===== src/rtl/shared_adder_sched_pkg.sv =====
// Shared constants and types for the time-multiplexed nibble adder scheduler.
package shared_adder_sched_pkg;

  localparam int NIBBLE_W    = 4;
  localparam int IDX_W       = 3;
  localparam int MAX_NIBBLES = 8;

  typedef enum logic [1:0] {
    IDLE = 2'd0,
    ADD  = 2'd1,
    DONE = 2'd2
  } state_t;

endpackage


===== src/rtl/shared_adder_sched_nibble_adder_cin.sv =====
// 4-bit ripple-carry adder with carry-in, built from full-adder cells.
module nibble_adder_cin
  import shared_adder_sched_pkg::*;
(
  input  logic [NIBBLE_W-1:0] a,
  input  logic [NIBBLE_W-1:0] b,
  input  logic                cin,
  output logic [NIBBLE_W-1:0] sum,
  output logic                cout
);

  logic [NIBBLE_W:0] carry;

  assign carry[0] = cin;

  generate
    for (genvar gi = 0; gi < NIBBLE_W; gi++) begin : g_fa
      assign sum[gi]     = a[gi] ^ b[gi] ^ carry[gi];
      assign carry[gi+1] = (a[gi] & b[gi]) | (carry[gi] & (a[gi] ^ b[gi]));
    end
  endgenerate

  assign cout = carry[NIBBLE_W];

endmodule


===== src/rtl/shared_adder_sched.sv =====
// Two-requester scheduler that runs wide additions one nibble per cycle
// through a single shared 4-bit adder, LSB nibble first.
module shared_adder_sched
  import shared_adder_sched_pkg::*;
#(
  parameter int NIBBLES = 4,
  localparam int W = NIBBLE_W * NIBBLES
) (
  input  logic         clk,
  input  logic         rst,
  input  logic         req0,
  input  logic [W-1:0] a0,
  input  logic [W-1:0] b0,
  input  logic         req1,
  input  logic [W-1:0] a1,
  input  logic [W-1:0] b1,
  output logic         ack0,
  output logic         ack1,
  output logic [W-1:0] sum,
  output logic         cout,
  output logic         busy,
  output logic         owner
);

  localparam logic [IDX_W-1:0] LAST_IDX = IDX_W'(NIBBLES - 1);

  state_t             state_reg;
  logic [W-1:0]       opa_reg;
  logic [W-1:0]       opb_reg;
  logic [W-1:0]       res_reg;
  logic [W-1:0]       res_next;
  logic               carry_reg;
  logic [IDX_W-1:0]   idx_reg;
  logic               last_grant_reg;

  logic [NIBBLE_W-1:0] opa_nib [MAX_NIBBLES];
  logic [NIBBLE_W-1:0] opb_nib [MAX_NIBBLES];
  logic [NIBBLE_W-1:0] nib_sum;
  logic                nib_cout;

  logic any_req;
  logic grant_idx;

  // Round-robin: on a tie the requester that was not served last wins.
  assign any_req   = req0 | req1;
  assign grant_idx = req1 & (~req0 | ~last_grant_reg);

  // Operand nibbles are padded out to the index range so idx never selects
  // past the array; unused slots are never reached for a legal NIBBLES.
  generate
    for (genvar gi = 0; gi < MAX_NIBBLES; gi++) begin : g_nib
      if (gi < NIBBLES) begin : g_used
        assign opa_nib[gi] = opa_reg[gi*NIBBLE_W +: NIBBLE_W];
        assign opb_nib[gi] = opb_reg[gi*NIBBLE_W +: NIBBLE_W];
        assign res_next[gi*NIBBLE_W +: NIBBLE_W] =
          (idx_reg == IDX_W'(gi)) ? nib_sum : res_reg[gi*NIBBLE_W +: NIBBLE_W];
      end else begin : g_pad
        assign opa_nib[gi] = '0;
        assign opb_nib[gi] = '0;
      end
    end
  endgenerate

  nibble_adder_cin u_adder (
    .a    (opa_nib[idx_reg]),
    .b    (opb_nib[idx_reg]),
    .cin  (carry_reg),
    .sum  (nib_sum),
    .cout (nib_cout)
  );

  always_ff @(posedge clk) begin
    if (rst) begin
      state_reg      <= IDLE;
      opa_reg        <= '0;
      opb_reg        <= '0;
      res_reg        <= '0;
      carry_reg      <= 1'b0;
      idx_reg        <= '0;
      last_grant_reg <= 1'b1;
      sum            <= '0;
      cout           <= 1'b0;
      ack0           <= 1'b0;
      ack1           <= 1'b0;
      busy           <= 1'b0;
      owner          <= 1'b0;
    end else begin
      ack0 <= 1'b0;
      ack1 <= 1'b0;
      case (state_reg)
        IDLE: begin
          if (any_req) begin
            opa_reg        <= grant_idx ? a1 : a0;
            opb_reg        <= grant_idx ? b1 : b0;
            owner          <= grant_idx;
            last_grant_reg <= grant_idx;
            carry_reg      <= 1'b0;
            idx_reg        <= '0;
            busy           <= 1'b1;
            state_reg      <= ADD;
          end
        end
        ADD: begin
          res_reg   <= res_next;
          carry_reg <= nib_cout;
          idx_reg   <= idx_reg + IDX_W'(1);
          if (idx_reg == LAST_IDX) begin
            // Result and ack are registered together so they appear in DONE.
            sum       <= res_next;
            cout      <= nib_cout;
            ack0      <= ~owner;
            ack1      <= owner;
            state_reg <= DONE;
          end
        end
        DONE: begin
          busy      <= 1'b0;
          state_reg <= IDLE;
        end
        default: begin
          busy      <= 1'b0;
          state_reg <= IDLE;
        end
      endcase
    end
  end

endmodule


===== config.mk =====
export PLATFORM = ihp-sg13g2
export DESIGN_NAME = shared_adder_sched
export DESIGN_NICKNAME = d
export VERILOG_FILES = /design/src/rtl/shared_adder_sched_pkg.sv /design/src/rtl/shared_adder_sched_nibble_adder_cin.sv /design/src/rtl/shared_adder_sched.sv
export SDC_FILE = /design/constraint.sdc
export NUM_CORES = 1
export LEC_CHECK = 0
export BUFFER_PORTS_ARGS = -buffer_cell sg13g2_buf_2
export CORE_MARGIN = 24
export CORE_UTILIZATION = 45
export DETAILED_ROUTE_END_ITERATION = 10
export PLACE_DENSITY_LB_ADDON = 0.25
export SYNTH_ARGS = -nofsm -noshare
export SYNTH_HDL_FRONTEND = slang
export SYNTH_SLANG_ARGS = --single-unit

===== constraint.sdc =====
create_clock -name clk -period 2.82 [get_ports clk]
set_input_delay 0 -clock clk [delete_from_list [all_inputs] [get_ports clk]]
set_output_delay 0 -clock clk [all_outputs]
set_load 0.1 [all_outputs]

# Word-level counts from Yosys, hierarchy flattened
# Cells that the tools add are included.
[classes]
add_sub_neg = 1
n_lt_le_gt_ge = 1
n_eq_ne = 6
muxes = 21
bitwise = 29
reduce_logical = 9
[ops]
columns = ["op", "n"]
rows = [
  ["two-way mux 16 bit", 2],
  ["two-way mux 4 bit", 8],
  ["binary-select mux 4 bit (select 3 bit)", 2],
  ["AND reduction 2 bit", 5],
  ["AND 1 bit", 9],
  ["XOR 1 bit", 8],
  ["== test 3 x 2 -> 1 bit (second input constant)", 2],
  ["bitwise OR 1 bit", 6],
  ["one-hot mux 3 bit (2 select lines)", 1],
  ["NOT 1 bit", 5],
  [">= comparator 4 bit (second input constant)", 1],
  ["two-way mux 2 bit", 2],
  ["!= test 2 bit (second input constant)", 2],
  ["NOT 3 -> 4 bit", 1],
  ["one-hot mux 1 bit (2 select lines)", 2],
  ["one-hot mux 2 bit (2 select lines)", 1],
  ["adder 3 x 1 -> 3 bit (second input constant)", 1],
  ["== test 3 x 1 -> 1 bit (second input constant)", 1],
  ["logical NOT 3 bit", 1],
  ["two-way mux 3 bit", 1],
  ["OR reduction 3 bit", 1],
  ["== test 2 x 1 -> 1 bit (second input constant)", 1],
  ["logical NOT 2 bit", 1],
  ["two-way mux 1 bit", 2],
  ["nonzero test 2 bit", 1],
]
[totals]
ff_bits = 76
output_inout_bits = 21
word_cells = 80

# Longest topological paths before layout
# Gate-level depths: netlist (run 1).
[logic_depth]
depth_word = 14
depth_mapped = 9
mapped_depth_nobuf = 6

# Hierarchy
# From an unflattened synthesis (run 1), not the netlist that was laid out.
[unflattened]
hier_cells = 374
hier_area_um2 = 7135.9
[modules_own_cells]
columns = ["module", "n_inst", "cells_per_inst", "area_each_um2"]
rows = [
  ["shared_adder_sched", 1, 352, 6894.6],
  ["nibble_adder_cin", 1, 22, 241.3],
]

# Worst setup path after synthesis (run 1)
# OpenSTA, ideal clock, no wires.
[synth_timing]
path_kind = "reg2reg"
from = "register idx_reg[0]"
to = "register res_reg[11]"
arrival_time_ns = 1.364
t_required_ns = 2.698
setup_slack_ns = 1.334
path_stages_with_launch = 10
period_less_slack_ns = 1.486
cell_sequence = "dfrbpq_1 -> buf_16 -> buf_4 -> mux4_1 -> or2_1 -> and3_1 -> buf_1 -> a221oi_1 -> nand3_1 -> mux2_1"
[synth_via]
elab_chain_len = 13
elab_cells_between_ends = 23
[synth_rtl]
columns = ["element", "line", "source"]
rows = [
  ["start, declared", "shared_adder_sched.sv:33", "logic [IDX_W-1:0] idx_reg;"],
  ["start signal, assigned", "shared_adder_sched.sv:106", "idx_reg <= idx_reg + IDX_W'(1);"],
  ["NOT 3 -> 4 bit (implied by the code)", "shared_adder_sched.sv:65, shared_adder_sched.sv:66", ""],
  ["binary-select mux 4 bit (select 3 bit), on equally long branches", "shared_adder_sched.sv:65, shared_adder_sched.sv:66", ""],
  ["two-way mux 4 bit, on equally long branches (2 in series)", "shared_adder_sched.sv:65, shared_adder_sched.sv:66", ""],
  ["XOR 1 bit", "shared_adder_sched_nibble_adder_cin.sv:19", "assign carry[gi+1] = (a[gi] & b[gi]) | (carry[gi] & (a[gi] ^ b[gi]));"],
  ["AND 1 bit", "shared_adder_sched_nibble_adder_cin.sv:19", ""],
  ["bitwise OR 1 bit", "shared_adder_sched_nibble_adder_cin.sv:19", ""],
  ["AND 1 bit", "shared_adder_sched_nibble_adder_cin.sv:19", ""],
  ["bitwise OR 1 bit", "shared_adder_sched_nibble_adder_cin.sv:19", ""],
  ["AND 1 bit", "shared_adder_sched_nibble_adder_cin.sv:19", ""],
  ["bitwise OR 1 bit", "shared_adder_sched_nibble_adder_cin.sv:19", ""],
  ["XOR 1 bit", "shared_adder_sched_nibble_adder_cin.sv:18", "assign sum[gi] = a[gi] ^ b[gi] ^ carry[gi];"],
  ["two-way mux 4 bit *", "shared_adder_sched.sv:56", "(idx_reg == IDX_W'(gi)) ? nib_sum : res_reg[gi*NIBBLE_W +: NIBBLE_W];"],
  ["end signal, assigned", "shared_adder_sched.sv:104", "res_reg <= res_next;"],
  ["end, declared", "shared_adder_sched.sv:30", "logic [W-1:0] res_reg;"],
]
# Every way passes the cells marked *; elsewhere a longest branch is shown, timed or not. The select of a mux whose other input is x is not followed.
# A chain may end at the register's enable or synchronous reset.

# Worst setup path after layout (run 1)
[layout_timing]
from = "register idx_reg[0]"
to = "register res_reg[7]"
# The elaborated chain is that of the path after synthesis.

==> flow_metrics.tcl, run 1 <==
set metrics [dict create \
    status "finished with violations" \
    violations "max-fanout violations" \
    ys_warn_count 1 \
    synthTopCellsByArea "dfrbpq_1 50%, mux2_1 9.0%, nor2_1 8.7%" \
    crit_type "flop to flop" \
    syn2layout_area_growth_pct 39.1 \
    n_fill_cell 724 \
    route.detailed.drc 0 \
    ys_ff_latch 72 \
    setup_viol 0 \
    finalCritPeriodShare 0.697 \
    critical_path_required_ps 3030 \
    postCtsSetupBuffers 0 \
    via_per_inst 5.18 \
    antenna_found_initial 0 \
    synth_common_cells "84 x nor2_1, 72 x dfrbpq_1, 42 x nand2_1" \
    initial_utilization 0.466 \
    n_antenna_cell 0 \
    gp_routability_congestion 0.530 \
    p_leak_nw 406 \
    grt_max_degree 17 \
    synth_top_area_frac 0.501 \
    ys_seq_area_frac 0.501 \
    clkTransAtPathRegs_ps 30 \
    io_pins 89 \
    postRouteAntennaNets 0 \
    synthDistinctLibCells 28 \
    post-dp-hpwl_um 10900 \
    drt-total-wl_um 15100 \
    routedWlPerCell_um 22.5 \
    grt_first_pass_wirelength_um 23900 \
    drv_fanout 1 \
    clk_latency_ps 330 \
    grt_usage 0.0683 \
    fmax_ghz 0.509 \
    holdCritPathClass "input port to flop" \
    irDropWorstVdd_mv 4.25 \
    synth_area_mm2 0.00703 \
    grt_pass1_vias 3730 \
    yosys.area.top_type "dfrbpq_1" \
    ys.flop_type "dfrbpq_1" \
    num_rows 32 \
    finalHoldViolCount 0 \
    root_buffer "buf_4" \
    critPathMaxFanout 8 \
    cts_tree "built" \
    htreeDepth 4 \
    drv_slew 0 \
    avgSynthCellArea_um2 16.8 \
    via_count 3462 \
    worstSetupStartpointType "flop" \
    tapcell.inserted 0 \
    fin_setup_tns_ps 0 \
    overflow 0 \
    die_h_um 173 \
    grt_setup_unrepaired "false" \
    io_buffer_count 88 \
    drive_above_1_share 0.160 \
    cts.path.max_buffers 2 \
    drtPass1Iterations 4 \
    maxCapViolations 0 \
    die_area_mm2 0.0299 \
    synthCells 418 \
    fin_skew_ps 5.84 \
    cts.repair.resized 0 \
    finalCriticalPeriod_ps 1970 \
    drt_iter0_drc 169 \
    cts_hold_buffers 63 \
    power.density_mw_per_mm2 259 \
    arrival_ps 2170 \
    die_w_um 173 \
    cts.sinks 72 \
    endpoint_kind "flop" \
    synth_most_common_cell "nor2_1" \
    core_mm2 0.0151 \
    utilization 0.648 \
    numCtsBuffers 17 \
    num-nets-final 730 \
    slew_headroom 0.809 \
    tightest_slew_ps 480 \
    hold_ws_ps 14.9 \
]
[stage by stage]
stage | instance area [um^2] | setup WS, ps | total power, mW | std cells
after CTS | 9780 | 868 | 2.55 | 668
after global placement | 8320 | 972 | 1.76 | 580
after floorplan | 7550 | 1330 | 1.69 | 489
after detailed placement | 8320 | 875 | 1.77 | 580
final | 9780 | 855 | 2.54 | 668
after global routing | 9780 | 693 | 2.64 | 668
[path summary, 6_finish.rpt]
path / start / end / slack, ps / cells after the start
max: idx_reg[0] / res_reg[7] / 850 / 7
min: b1[15] / opb_reg[15] / 10 / 4
max reg2reg: idx_reg[0] / res_reg[7] / 850 / 7
min reg2reg: sum[15] / sum[15] / 280 / 2
[power breakdown]
| group | internal (mW) | switching (mW) |
|---|---|---|
| clock network | 0.435 | 0.273 |
| logic | 0.198 | 0.158 |
| registers | 1.45 | 0.0233 |
[final cells by class]
type / instances / area (um^2) / area share
multi-input cells: 305 / 3170 / 0.324
clock inverters: 8 / 43.5 / 0.00445
inverters: 9 / 50.8 / 0.00519
flip-flops and latches: 72 / 3530 / 0.361
clock buffers: 17 / 392 / 0.0401
repair buffers: 185 / 2080 / 0.212
tie cells: 72 / 523 / 0.0534
[critical path, stage by stage (launching register included)]
cell,delay [ps]
dfrbpq_1,310
buf_1,300
mux4_1,360
xor2_1,280
nor2_1,100
a221oi_1,140
nand3_1,190
mux2_1,170
[logic make-up after synthesis]
| family | after synthesis | synth area share |
|---|---|---|
| xor+xnor | 6 | 0.0124 |
| mux | 43 | 0.134 |
| buf+inv | 40 | 0.0467 |
| compound gates | 51 | 0.0712 |
| other cells | 1 | 0.00103 |
| simple gates | 205 | 0.234 |
| flops | 72 | 0.501 |
[layer usage]
| layer | up-vias | routed length [um] | track usage |
|---|---|---|---|
| Metal5 | - | 0 | 0 |
| Metal1 | 1890 | - | - |
| Metal3 | 70 | 6370 | 0.107 |
| Metal2 | 1502 | 8340 | 0.173 |
| Metal4 | 0 | 346 | 0 |
[layout by cell type, fill, tap and decap left out]
cell / instances
buf_2: 89
nor2_1: 84
dfrbpq_1: 72
tiehi: 72
dlygate4sd3_1: 63
nand2_1: 42
nor3_1: 38
mux2_1: 35
buf_1: 33
a21oi_1: 30
nor2b_1: 18
inv_1: 16
buf_8: 16
o21ai_1: 11
nand2b_1: 10
mux4_1: 8
a21o_1: 5
xnor2_1: 5
or2_1: 4
a221oi_1: 3
nand3_1: 2
and2_1: 2
a22oi_1: 2
nand4_1: 2
and3_1: 1
nand3b_1: 1
xor2_1: 1
inv_2: 1
nor4_1: 1
buf_4: 1
Note: power is estimated with default switching activity, not from simulation.
==> inputs of run 2 (changes only) <==
Clock period 2.82 ns to 2.01 ns, I/O delays scaled along.
==> run 2 against run 1 <==
  * Via count is 0.38% higher
  * Sequential share of layout area hardly changed
  * The flow still finishes with violations (max-fanout violations)
  * Worst setup slack worse by 560 ps
  * Total power is 40% higher
==> flow_metrics.tcl, run 2 (synthesis results as in run 1) <==
set metrics [dict create \
    status "finished with violations" \
    violations "max-fanout violations" \
    worst-path-buf-inv 1 \
    cp_slowest_cell "dfrbpq_1" \
    wl_metal2_um 8890 \
    grt_max_degree 17 \
    setup_viol 0 \
    cts_tree "built" \
    core_mm2 0.0151 \
    num-nets-final 733 \
    power.switching_uw 634 \
    post-dp-hpwl_um 11100 \
    root_buffer "buf_4" \
    irDropWorstVdd_mv 4.98 \
    slew_headroom 0.805 \
    critical_path.top_delay_family "multiplexers" \
    die_w_um 173 \
    io_pins 89 \
    fin_skew_ps 6.52 \
    p_int_mw 2.92 \
    tightest_slew_ps 489 \
    holdCritPathClass "input port to flop" \
    grt_usage 0.0695 \
    worstSetupStartpointType "flop" \
    cts.path.max_buffers 2 \
    drt-total-wl_um 15300 \
    power_mw 3.56 \
    dr_wl_metal4_um 260 \
    drtPass1Iterations 4 \
    power.density_mw_per_mm2 363 \
    cts.sinks 72 \
    drv_slew 0 \
    drv_fanout 1 \
    power_frac_clock 0.279 \
    overflow 0 \
    crit_type "flop to flop" \
    fmax_ghz 0.582 \
    grt_setup_unrepaired "false" \
    final_common_cell "buf_2" \
    io_buffer_count 88 \
    postRouteAntennaNets 0 \
    p_sw_frac 0.178 \
    via_per_inst 5.18 \
    most-common-layout-cells "92 x buf_2, 84 x nor2_1, 72 x dfrbpq_1, 72 x tiehi, 61 x dlygate4sd3_1" \
    num_rows 32 \
    p_leak_nw 399 \
    grt_pass1_vias 3625 \
    route.detailed.drc 0 \
    n_antenna_cell 0 \
    routedWlPerCell_um 22.8 \
    crit_path_cell_trace "buf_1 > mux4_1 > or2_1 > and3_1 > a221oi_1 > nand3_1 > mux2_1" \
    numCtsBuffers 17 \
    endpoint_kind "flop" \
    grt_first_pass_wirelength_um 24100 \
    drt_iter0_drc 183 \
    initial_utilization 0.466 \
    gp_routability_congestion 0.526 \
    syn2layout_area_growth_pct 39.2 \
    max_stage_delay_ps 340 \
    arrival_ps 1930 \
    finalCritPeriodShare 0.855 \
    postCtsSetupBuffers 0 \
    maxCapViolations 0 \
    power_frac_comb 0.140 \
    die_h_um 173 \
    pwr-share-seq 0.581 \
    drive_above_1_share 0.164 \
    htreeDepth 4 \
    clk_latency_ps 330 \
    tapcell.inserted 0 \
    die_area_mm2 0.0299 \
    dr_wl_metal3_um 6130 \
    critPathMaxFanout 7 \
    cts_hold_buffers 61 \
    critical_path_required_ps 2230 \
    finalCriticalPeriod_ps 1720 \
    finalHoldViolCount 0 \
    cts.repair.resized 0 \
    via_count 3475 \
    antenna_found_initial 0 \
    fin_setup_tns_ps 0 \
    clkTransAtPathRegs_ps 30 \
]
-- run 2: worst register-to-register path: stages, from the launching register on --
cell,delay [ps]
dfrbpq_1,340
buf_1,220
mux4_1,300
or2_1,120
and3_1,140
a221oi_1,180
nand3_1,160
mux2_1,140
-- run 2: worst paths after layout --
check / to / cells after the start / slack (ps) / from
min reg2reg: ack0 / 1 / 280 / owner
max: res_reg[11] / 7 / 290 / idx_reg[0]
min: opb_reg[15] / 4 / 30 / b1[15]
max reg2reg: res_reg[11] / 7 / 290 / idx_reg[0]
-- run 2: power by group through the flow --
stage                     clock network [mW]  logic, mW  registers, mW
after floorplan                            0      0.284           2.08
after global placement                     0      0.381           2.09
after detailed placement                   0      0.391           2.09
after CTS                               1.02      0.487           2.07
after global routing                    1.08      0.544           2.07
final                                  0.992      0.497           2.07
-- run 2: stage by stage --
stage           util  cells  setup WS (ps)  area [um^2]  hold WS (ps)
2_1_floorplan      -    489            524         7550           191
3_3_place_gp   0.554    585            352         8360           271
3_5_place_dp   0.554    585            309         8360           275
4_1_cts        0.649    671            302         9790          6.97
5_1_grt        0.649    671            185         9790          16.2
6_report       0.649    671            291         9790          29.6
-- run 2: final cells by class --
class                      count  area [um^2]
inverter                       9         50.8
clock buffer                  17          392
tie                           72          523
multi-input combinational    305         3170
fill                         749         5300
timing repair buffer         188         2080
clock inverter                 8         43.5
sequential                    72         3530
-- run 2: layer usage --
layer   track usage  share of wire  up-vias
Metal3        0.103           0.40       67
Metal1            -              -     1901
Metal5            0              0        -
Metal2        0.183           0.58     1507
Metal4     0.000874          0.017        0
==> inputs of run 3 (changes only) <==
Settings changed: CTS_BUF_LIST from default to sg13g2_buf_8 sg13g2_buf_16.
==> run 3 against run 2 <==
  * The run still ends with max-fanout violations unresolved
  * Hold slack got worse by 12 ps
  * Worst setup slack improved by 9.4 ps
  * Critical path depth unchanged
  * Clock-buffer cell count unchanged
  * Highest routed layer unchanged
  * Global-route usage is 0.40 points lower
  * Clock power grew 69%
==> flow_metrics.tcl, run 3 (synthesis results as in run 1) <==
set metrics [dict create \
    grt_setup_unrepaired "false" \
    route.detailed.drc 0 \
    post-place-ws_ps 309 \
    die_w_um 173 \
    status "finished with violations" \
    post-dp-hpwl_um 11100 \
    finalCriticalPeriod_ps 1710 \
    endpoint_kind "flop" \
    cts_tree "built" \
    p_leak_nw 406 \
    ff2ff_path_depth 7 \
    setup_viol 0 \
    finalCritPeriodShare 0.851 \
    worstSetupStartpointType "flop" \
    drtPass1Iterations 4 \
    overflow 0 \
    clk_latency_ps 290 \
    clkTransAtPathRegs_ps 30 \
    io_buffer_count 88 \
    maxCapViolations 0 \
    finalHoldViolCount 0 \
    num_rows 32 \
    irDropWorstVdd_mv 9.41 \
    gp_routability_congestion 0.526 \
    die_h_um 173 \
    postRouteAntennaNets 0 \
    final_common_cell "buf_2" \
    violations "max-fanout violations" \
    cts.sinks 72 \
    holdCritPathClass "input port to flop" \
    syn2layout_area_growth_pct 38.9 \
    drt-total-wl_um 14500 \
    cts_hold_buffers 38 \
    utilization 0.647 \
    grt_first_pass_wirelength_um 22700 \
    arrival_ps 1880 \
    fin_setup_tns_ps 0 \
    drv_slew 0 \
    root_buffer "buf_8" \
    max_stage_delay_ps 340 \
    grt_max_degree 17 \
    slew_headroom 0.807 \
    drt_iter0_drc 181 \
    dp_cells 585 \
    num-nets-final 710 \
    grt_pass1_vias 3561 \
    tightest_slew_ps 484 \
    r2r_end "res_reg[11]" \
    initial_utilization 0.466 \
    finalWorstSetupSlack_ps 300 \
    tapcell.inserted 0 \
    crit_type "flop to flop" \
    hold_ws_ps 17.5 \
    via_per_inst 5.22 \
    n_antenna_cell 0 \
    routedWlPerCell_um 22.4 \
    power.density_mw_per_mm2 431 \
    cts.repair.resized 0 \
    crit_path_cell_trace "buf_1 > mux4_1 > or2_1 > and3_1 > a221oi_1 > nand3_1 > mux2_1" \
    io_pins 89 \
    critical_path_required_ps 2180 \
    drv_fanout 1 \
    most-common-layout-cells "92 x buf_2, 84 x nor2_1, 72 x dfrbpq_1, 72 x tiehi, 42 x nand2_1" \
    crit_end "res_reg[11]" \
    antenna_found_initial 0 \
    core_mm2 0.0151 \
    grt_usage 0.0655 \
    postCtsSetupBuffers 0 \
    numCtsBuffers 17 \
    fmax_ghz 0.585 \
    r2r-start "idx_reg[0]" \
    drive_above_1_share 0.170 \
    finalNonFillerCells 648 \
    cts.path.max_buffers 2 \
    n_fill_cell 734 \
    crit_start "idx_reg[0]" \
    htreeDepth 4 \
    critPathMaxFanout 7 \
    via_count 3381 \
    r2r_slack_ps 300 \
    fin_skew_ps 5.88 \
    cp_slowest_cell "dfrbpq_1" \
    die_area_mm2 0.0299 \
]
-- run 3: changes by cell type in the layout (fill, tap and decap cells not counted) --
cell,before,now
buf_16,0,16
buf_4,1,0
buf_8,16,1
dlygate4sd3_1,61,38
-- run 3: worst max-delay path, delay by kind of cell (launching register included) --
kind | cells | cell delay (ps)
AOI/OAI and AO/OA | 1 | 180
buffers and inverters | 1 | 220
DFF | 1 | 340
muxes | 2 | 440
and+or+nand+nor | 3 | 430
-- run 3: layer usage --
| metal | part of all wire | track usage | vias to the layer above | routed length [um] |
|---|---|---|---|---|
| Metal2 | 0.56 | 0.170 | 1469 | 8150 |
| Metal5 | 0 | 0 | - | 0 |
| Metal1 | - | - | 1854 | - |
| Metal3 | 0.41 | 0.0981 | 58 | 5970 |
| Metal4 | 0.025 | 0.00175 | 0 | 364 |
-- run 3: worst min path at each step --
stage,startpoint,to,cells after the start
final,a1[5],opa_reg[5],4
after global routing,b0[3],opb_reg[3],4
after CTS,a0[15],opa_reg[15],4
after detailed placement,owner,ack0,1
after global placement,owner,ack0,1
after floorplan,rst,res_reg[10],3
-- run 3: stage by stage --
step | power [mW] | instance area [um^2]
global route | 4.35 | 9770
floorplan | 2.37 | 7550
detailed placement | 2.48 | 8360
finish | 4.21 | 9770
global placement | 2.47 | 8360
CTS | 4.24 | 9770
-- run 3: final cells by class --
class | count | area, um^2 | area share
clock buffers | 17 | 749 | 0.0767
clock inverters | 8 | 43.5 | 0.00446
inverters | 9 | 50.8 | 0.00520
multi-input cells | 305 | 3170 | 0.324
flip-flops and latches | 72 | 3530 | 0.361
tie cells | 72 | 523 | 0.0535
repair buffers | 165 | 1710 | 0.175
-- run 3: power breakdown --
group	switching [mW]	total (mW)	internal (mW)
clock network	0.481	1.68	1.20
registers	0.0332	2.07	2.04
logic	0.213	0.457	0.244
